===== config.mk =====
export PLATFORM = ihp-sg13g2
export DESIGN_NAME = univ_shift_reg
export DESIGN_NICKNAME = d
export VERILOG_FILES = /design/src/rtl/univ_shift_reg.sv
export SDC_FILE = /design/constraint.sdc
export NUM_CORES = 1
export LEC_CHECK = 0
export ABC_CLOCK_PERIOD_IN_PS = 1000
export BUFFER_PORTS_ARGS = -buffer_cell sg13g2_buf_2
export CAP_MARGIN = 0
export CORE_ASPECT_RATIO = 0.6
export CORE_MARGIN = 35
export CORE_UTILIZATION = 25
export DETAILED_ROUTE_END_ITERATION = 16
export GPL_TIMING_DRIVEN = 0
export RECOVER_POWER = 100
export SYNTH_ARGS = -nofsm -noshare
export SYNTH_HDL_FRONTEND = slang
export SYNTH_SLANG_ARGS = --single-unit

===== constraint.sdc =====
create_clock -name clk -period 1 [get_ports clk]
set_input_delay 0.15 -clock clk [delete_from_list [all_inputs] [get_ports clk]]
set_output_delay 0.15 -clock clk [all_outputs]
set_load 0.01 [all_outputs]

===== src/rtl/univ_shift_reg.sv =====
// Universal register: parallel load plus counter-sequenced multi-step shift/rotate
// in either direction, with serial in/out and a busy/done handshake.
module univ_shift_reg #(
   parameter int width = 8,
   parameter int cnt_w = 4
) (
   input  logic             clk,
   input  logic             reset,
   input  logic             load,
   input  logic [width-1:0] data_in,
   input  logic             start,
   input  logic [1:0]       mode,
   input  logic [cnt_w-1:0] shamt,
   input  logic             ser_in,
   output logic [width-1:0] data_out,
   output logic             ser_out,
   output logic             busy,
   output logic             done
);

   typedef enum logic {IDLE, SHIFT} state_t;

   localparam logic [1:0] SHL = 2'b00;
   localparam logic [1:0] SHR = 2'b01;
   localparam logic [1:0] ROL = 2'b10;

   state_t           state;
   logic [cnt_w-1:0] count;
   logic [1:0]       mode_q;

   // One single-bit step; the MSB of the result is the bit that leaves the word.
   function automatic logic [width:0] step(input logic [1:0] op,
                                           input logic [width-1:0] d,
                                           input logic fill);
      case (op)
         SHL:     step = {d[width-1], d[width-2:0], fill};
         SHR:     step = {d[0], fill, d[width-1:1]};
         ROL:     step = {d[width-1], d[width-2:0], d[width-1]};
         default: step = {d[0], d[0], d[width-1:1]};
      endcase
   endfunction

   always_ff @(posedge clk or posedge reset) begin
      if (reset) begin
         state    <= IDLE;
         count    <= '0;
         mode_q   <= SHL;
         data_out <= '0;
         ser_out  <= 1'b0;
         busy     <= 1'b0;
         done     <= 1'b0;
      end else begin
         done <= 1'b0;
         case (state)
            IDLE: begin
               // Load has priority; a start in the same cycle is dropped.
               if (load) begin
                  data_out <= data_in;
               end else if (start) begin
                  if (shamt == '0) begin
                     done <= 1'b1;
                  end else begin
                     mode_q <= mode;
                     count  <= shamt;
                     busy   <= 1'b1;
                     state  <= SHIFT;
                  end
               end
            end
            SHIFT: begin
               {ser_out, data_out} <= step(mode_q, data_out, ser_in);
               count <= count - cnt_w'(1);
               if (count == cnt_w'(1)) begin
                  busy  <= 1'b0;
                  done  <= 1'b1;
                  state <= IDLE;
               end
            end
            default: state <= IDLE;
         endcase
      end
   end

endmodule


# Word level (Yosys, flattened, before mapping)
# Cells that the tools add are included.
# totals
register_bits,18
in_bits,19
out_inout_bits,11
wordCells,46
# op_classes
add_sub_neg,1
n_eq_ne,8
muxes,22
n_bitwise,3
n_reduce_logical,5
# op_table
cell,count
one-hot mux 9 bit (3 select lines),1
one-hot mux 8 bit (2 select lines),1
two-way mux 1 bit,12
two-way mux 4 bit,3
two-way mux 8 bit,1
"!= test 2 bit, second input constant",4
one-hot mux 4 bit (2 select lines),1
AND reduction 4 bit,2
one-hot mux 1 bit (2 select lines),3
"equality test 4 x 1 -> 1 bit, second input constant",1
zero test 4 bit,1
"subtractor 4 x 1 -> 4 bit, second input constant",1
inverter 1 bit,3
AND reduction 3 bit,1
"equality test 2 x 1 -> 1 bit, second input constant",1
"equality test 2 bit, second input constant",1
zero test 2 bit,1
"!= test 2 x 1 -> 1 bit, second input constant",1

# Longest topological paths before layout
# Gate-level depths: netlist of the first run.
# depth
word_depth,5
depth_mapped,5
mapped_depth_nobuf,3

# Worst setup path after synthesis of the first run
# OpenSTA, ideal clock, no wires.
# synth_path
path_kind,input -> register
from,input load
to,register mode_q[0]
setup_ns,0.122
t_arrival_ns,0.662
required_ns,0.878
slack_ns,0.216
path_stages,4
n_path_buf,1
cell_sequence,buf_16 -> nand2b_2 -> nor3_2 -> mux2_1
# synth_between
elab_chain_cells,2
# synth_lines
item,line,rtl
"start, declared",9,"input logic load,"
inverter 1 bit (no line),-,
AND reduction 4 bit (no line),-,
"end signal, assigned",63,mode_q <= mode;
"end, declared",29,logic [1:0] mode_q;
# Every way passes these cells.
# A chain may end at the register's enable or synchronous reset.

# Worst setup path after layout of the first run
# layout_path
from,input load
to,register mode_q[1]
# Same word-level chain as after synthesis.

==> results.md, run 1 <==
* Crit path cell chain: buf_1, buf_1, nand2b_2, nor3_2, mux2_1
* Total routed wirelength at 4.54 mm
* Crit. End Element: register
* HPWL Detailed at 3.79 mm
* Worst Path Max Fanout at 8
* Largest net degree at the start of global routing at 9
* Initial antenna violation count at 0
* Period utilization at 95.0%
* Pwr dens at 1330 nW/um2
* Num CTS Buffers at 5
* Total placed cells including tap cells at 146
* R2R Setup Slk at 70 ps
* DRC at 0
* Worst Path Buf+Inv at 2
* Metal2 WL at 2.52 mm
* Non-filler cells, final at 154
* Synth Register Bits at 18
* Top Metal Used: Metal4
* Outcome: complete, no violations
* RSZ-0062 raised after global routing: false
* Drt pass-1 iters at 4
* DIE WIDTH at 182 um
* Maxcap violations at 0
* Crit Reg-Reg Endpoint: data_out[3]
* Hold Path Class: in2reg
* Site Rows at 17
* Mapped Cells at 110
* Area grow syn2layout at 18.8%
* Share of layout cells above drive strength 1 at 26.0%
* Die area at 25000 um2
* Maximum VDD drop at 10.6 mV
* Clock Sinks at 18
* Slowest CP cell: nand2b_2
* WP depth at 5
* Footprint of the multi-input gates at 898 um2
* Syn nets at 129
* Reg2reg path depth at 6
* Final setup violation count at 0
* P_leak at 317 nW
* Layout Utilization at 31.3%
* Reg2reg start: mode_q[0]
* Vias in the first global route at 979
* Vias per cell at 5.75
* Antenna Nets Post-Route at 0
* Synth warn at 1
* H-Tree Depth at 2
* Drt first-iter violations at 69
* Io pins at 30
* Tapcells at 0
* Fin nets at 173
* Setup Skew at 4.22 ps
* Critical Path Max Stage Delay at 220 ps
* CTS tree: done
* Critical Path AT at 1020 ps
* Routability cong. at 0.463
* Worst-path clk slew at 40 ps
* Cell class contributing the biggest share of worst-path delay: simple AND/OR/NAND/NOR gates
* Post-DR wirelength/cell at 29.5 um
* Worst Tran Pin Value at 272 ps
* All-Layer GR Usage at 2.45%
* Core Area at 7190 um2
* Crit path from: load
* CTS Buffer Depth at 2
* Worst skew pair latency at 190 ps
* Metal4 Routed Length at 68 um
* Cell repeated most along the worst path: buf_1
* Sequential share of the synthesized area at 46.6%
* Startpoint Class: input pin
* Gr ovfl total at 0
* Max-fanout violation count at 0
* Slew HR at 89.1%
* Sequential cell area at 882 um2
* Highest clock rate at 1.05 GHz
* Initial Util at 26.3%
* Syn_area_per_cell at 17.2 um2
* Worst hold margin at 151 ps
* Metal3 WL post-DR at 1.95 mm
* # diodes at 0
* Netlist cell types at 27
* Input/output buffers at 28
* Critical Path RT at 1070 ps
* Crit Path Class: in2reg
* First-pass GRT wire length at 6.72 mm
* CTS root buffer: buf_4
* Tmin final at 950 ps
* Fill count at 494
* Detailed-route via count at 885
* Final slew viol count at 0
* Final Hold Viols at 0
* Critical Path End: mode_q[1]
* Die height at 137 um
* Cell area after synthesis at 1890 um2
[cell usage after synthesis, drive strengths merged]
library cell | n | area, um2
and2 | 1 | 9.07
a21o | 1 | 12.7
nor2 | 9 | 65.3
buf | 6 | 88.9
dfrbpq | 18 | 882
o21ai | 12 | 109
a221oi | 1 | 14.5
xor2 | 1 | 14.5
a22oi | 1 | 10.8
nor4 | 3 | 43.5
nor2b | 5 | 45.4
a21oi | 12 | 109
nand2 | 3 | 21.8
inv | 4 | 21.8
mux2 | 12 | 232
nand2b | 8 | 78.0
nand4 | 2 | 21.8
nor3 | 4 | 43.5
or3 | 1 | 12.7
or2 | 2 | 18.1
nand3 | 4 | 36.3
[worst min-delay path by stage]
stage / start / end / slack [ps] / depth (start not counted)
floorplan: shamt[0] / count[0] / 280 / 2
finish: mode[0] / mode_q[0] / 150 / 2
CTS: mode[0] / mode_q[0] / 150 / 2
global placement: ser_out / ser_out / 290 / 2
detailed placement: ser_out / ser_out / 290 / 2
global route: mode[0] / mode_q[0] / 150 / 2
[sequential cells by signal, summed over array words and instances (netlist names)]
| register | count |
|---|---|
| data_out | 8 |
| mode_q | 2 |
| busy | 1 |
| done | 1 |
| ser_out | 1 |
| count | 4 |
| state | 1 |
[cells in the final DEF, fill, tap and decap left out, types with 4 or more instances in the layout]
cell type	n
dfrbpq_1	18
nand3_1	4
nand2b_1	7
buf_1	19
buf_4	6
buf_2	23
mux2_2	8
o21ai_1	12
inv_1	6
nor2_1	9
a21oi_1	12
nor2b_1	5
mux2_1	4
[timing repair]
action	4_1_cts	5_1_grt
setup buffers	0	1
resized for setup	2	2
setup endpoints to repair	9	9
hold buffers	0	0
pin swaps	0	1
[layer usage]
layer | vias to the layer above | GRT usage, %
Metal1 | 487 | -
Metal2 | 387 | 5.96
Metal3 | 11 | 4.02
Metal4 | 0 | 0
Metal5 | - | 0
[power by group]
group | switching [mW] | internal, mW
Combinational | 0.501 | 0.513
Sequential | 0.179 | 1.43
Clock | 0.165 | 0.189
[logic make-up after synthesis]
family | after synthesis | share of synthesized area (%)
flip-flops | 18 | 46.6
AND/OR/NAND/NOR | 42 | 20.9
AO/OA/AOI/OAI | 27 | 13.5
XOR/XNOR | 1 | 0.768
buffers and inverters | 10 | 5.85
multiplexers | 12 | 12.3
[per-stage QoR]
stage	total power [mW]	worst slack (ps)	cell area, um2	setup TNS [ps]
6_report	2.98	50.3	2250	0
5_1_grt	3.16	3.42	2250	0
4_1_cts	3.04	3.07	2290	0
3_5_place_dp	2.67	-73.7	2200	-850
3_3_place_gp	2.62	122	2140	0
2_1_floorplan	2.25	216	1890	0
[cell type report]
class                      instances  area share (%)
multi-input combinational         82            40.0
sequential                        18            39.3
timing repair buffer              37            13.8
clock buffer                       5            3.23
buffer                             6            2.26
inverter                           4           0.969
clock inverter                     2           0.485
Note: power is estimated with default switching activity, not from simulation.
==> run 2: changes to the inputs <==
- ABC_AREA: unset -> 1
==> run 2 against run 1 <==
Cell count increased by 9.1%. Combinational power increased by 30%. Global-route usage increased by 0.073 points. Setup slack improved by 15 ps. Clock skew decreased by 1.1 ps. Hold slack got worse by 14 ps. Sequential power increased by 2%. First-iteration DRC count decreased by 67%. Die area decreased by 1.6%. Register-to-register slack about the same. Sequential cell count unchanged. Critical path type is now reg2reg. Critical endpoint is now data_out[2]. Largest cell class is now sequential cells. Highest routed layer unchanged.
==> results.md, run 2 <==
* Largest regs: data_out: 8 flops, count: 4 flops, mode_q: 2 flops
* Most common cell after layout, fill and taps aside: inv_1
* Most frequent cells in the layout: 21 x inv_1, 20 x buf_2, 17 x dfrbpq_1
* Max-fanout violation count at 0 (unchanged)
* Cell class contributing the biggest share of worst-path delay: buffers and inverters
* CTS tree: done
* Worst Path Buf+Inv at 7 (+5)
* Worst Path Max Fanout at 8 (unchanged)
* Crit path cell chain: buf_16, buf_8, inv_4, buf_8, buf_8, buf_8, buf_8, o21ai_1, a22oi_1
* Tmin final at 935 ps (-14.8 ps)
* Fin nets at 187 (+8.1%)
* Antenna Nets Post-Route at 0 (unchanged)
* Slew HR at 90.9% (+1.8 points)
* H-Tree Depth at 2 (unchanged)
* Io pins at 30 (unchanged)
* Clock Sinks at 18 (unchanged)
* Netlist cell types at 18 (-33%)
* Highest clock rate at 1.07 GHz (+1.6%)
* Critical Path RT at 1060 ps (about the same)
* Critical Path AT at 990 ps (-30 ps)
* Drt pass-1 iters at 4 (unchanged)
* First-pass GRT wire length at 6.62 mm (-1.4%)
* Tapcells at 0 (unchanged)
* Pwr dens at 1460 nW/um2 (+10%)
* Sequential cell area at 884 um2 (+0.21%)
* Worst skew pair latency at 190 ps (about the same)
* DRC at 0 (unchanged)
* HPWL Detailed at 3.82 mm (+0.91%)
* Detailed-route via count at 929 (+5.0%)
* Total routed wirelength at 4.52 mm (-0.40%)
* Die area at 24600 um2 (-1.6%)
* Input/output buffers at 29 (+3.6%)
* Area grow syn2layout at 24.0%
* Routability cong. at 0.488 (+5.4%)
* Outcome: complete, no violations
* All-Layer GR Usage at 2.52% (+0.073 points)
* Sequential share of the synthesized area at 48.0% (+1.4 points)
* CTS Buffer Depth at 2 (unchanged)
* Commonest cells post-synth: 20 x inv_1, 18 x dfrbpq_1, 16 x nand3_1, 16 x o21ai_1, 14 x a21oi_1
* Drt first-iter violations at 23 (-67%)
* Syn_area_per_cell at 14.8 um2 (-14%)
* Post-DR wirelength/cell at 26.9 um (-8.7%)
* Fin area at 2280 um2 (+1.4%)
* Crit Path Class: reg2reg
* XOR/XNOR Fraction of Synth Area at 1.58% (+0.81 points)
* Area contributors post-synth: dfrbpq_1 48%, nand3_1 7.9%, o21ai_1 7.9%
* Footprint of the multi-input gates at 735 um2 (-18%)
* Worst-path clk slew at 40 ps (about the same)
* Site Rows at 16 (-1)
* Final Hold Viols at 0 (unchanged)
* Hold Path Class: in2reg
* Gr ovfl total at 0 (unchanged)
* Critical Path Max Stage Delay at 200 ps (-20 ps)
* Worst hold margin at 137 ps (-13.9 ps)
* Vias per cell at 5.53 (-3.8%)
* Max FFs per register at 8 (unchanged)
* Final setup violation count at 0 (unchanged)
* Maximum VDD drop at 8.06 mV (-24%)
* Largest family of logic cells by synthesized area: simple AND/OR/NAND/NOR gates
* Maxcap violations at 0 (unchanged)
* Synth Register Bits at 18 (unchanged)
* Compound-Gate Fraction of Synth Area at 19.0% (+5.4 points)
* Simple-Gate Fraction of Synth Area at 19.5% (-1.5 points)
* Setup Skew at 3.14 ps (-1.09 ps)
* Vias in the first global route at 1016 (+3.8%)
* Crit. End Element: register
* Share of layout cells above drive strength 1 at 21.4% (-4.5 points)
* # diodes at 0 (unchanged)
* Mux share of post-synthesis cell area at 0% (-12 points)
* Period utilization at 93.5% (-1.5 points)
* Die height at 136 um (-0.71%)
* Synth warn at 1 (unchanged)
* Fill count at 459 (-7.1%)
* Worst Tran Pin Value at 228 ps (-44.5 ps)
* Top cell type's share of synthesized area at 48.0% (+1.4 points)
* P_leak at 282 nW (-11%)
* Initial Util at 27.5% (+1.2 points)
* Cell with the most instances after synthesis: inv_1
* Largest net degree at the start of global routing at 9 (unchanged)
* DIE WIDTH at 181 um (-0.89%)
* Cell repeated most along the worst path: buf_8
* Final slew viol count at 0 (unchanged)
* Syn nets at 143 (+11%)
* Core Area at 6680 um2 (-7.1%)
* Area after DPL at 2150 um2 (-2.4%)
* CTS root buffer: buf_4
* Predominant post-synthesis flop cell: dfrbpq_1
* Initial antenna violation count at 0 (unchanged)
* Top reg by flops: data_out
* Slowest CP cell: dfrbpq_2
* Cell area after synthesis at 1840 um2 (-2.9%)
* Startpoint Class: register
* Yosys top cell by area: dfrbpq_1
* Mapped Cells at 124 (+13%)
* Layout Utilization at 34.1% (+2.8 points)
* Num CTS Buffers at 5 (unchanged)
[run 2: cell count changes after synthesis, sizes merged, moves of 3 or more]
cell | previous run | this run
o21ai | 12 | 16
nor2b | 5 | 0
nand2b | 8 | 2
a22oi | 1 | 7
inv | 4 | 20
nand2 | 3 | 13
nor4 | 3 | 0
nand3 | 4 | 16
mux2 | 12 | 0
[run 2: repair_timing]
item,CTS,global route
pin swaps,1,3
setup buffers,0,1
setup endpoints to repair,18,3
hold buffers,0,0
resized for setup,11,1
[run 2: routing by layer]
metal   vias to the layer above  wire length, um  share of wire [%]  GRT usage, %
Metal1                      518                -                  -             -
Metal2                      407             2320                 51          5.85
Metal3                        4             2180                 48          4.42
Metal4                        0               16               0.35             0
Metal5                        -                0                  0             0
[run 2: path summary, 6_finish.rpt]
kind	startpoint	endpoint	slack [ps]	cells after the start
worst max-delay path	state	data_out[2]	70	9
worst min-delay path	mode[0]	mode_q[0]	140	3
worst max register to register	state	data_out[2]	70	9
worst min register to register	busy	busy	290	2
max in group asynchronous	reset	count[3]	400	4
min in group asynchronous	reset	mode_q[1]	310	3
[run 2: cell type report]
class                   count  share of cell area, %
repair buffers             37                   15.4
inverters                  20                   5.02
clock buffers               5                   3.19
multi-input cells          81                   32.3
flip-flops and latches     18                   38.8
plain buffers               5                   4.86
clock inverters             2                  0.478
[run 2: worst reg2reg max path, stage by stage (launching register included)]
cell	delay [ps]
dfrbpq_2	200
buf_16	80
buf_8	80
inv_4	30
buf_8	70
buf_8	70
buf_8	70
buf_8	70
o21ai_1	50
a22oi_1	80
[run 2: power by group]
part	switching (mW)	internal [mW]
clock	0.163	0.189
combinational	0.697	0.618
sequential	0.168	1.49
[run 2: metrics by stage]
stage	power (mW)	setup WS [ps]	std cells	TNS, ps
6_report	3.32	65.1	168	0
3_3_place_gp	2.88	137	153	0
4_1_cts	3.40	33.2	167	0
3_5_place_dp	2.95	-422	160	-4480
2_1_floorplan	2.47	236	124	0
5_1_grt	3.56	-2.43	168	-2.43
[run 2: kinds of logic (layout without fill, tap and decap cells)]
kind of cell	count (synthesis)	after routing
simple gates	42	42
compound gates	37	37
buf+inv	25	69
flops	18	18
xor+xnor	2	2
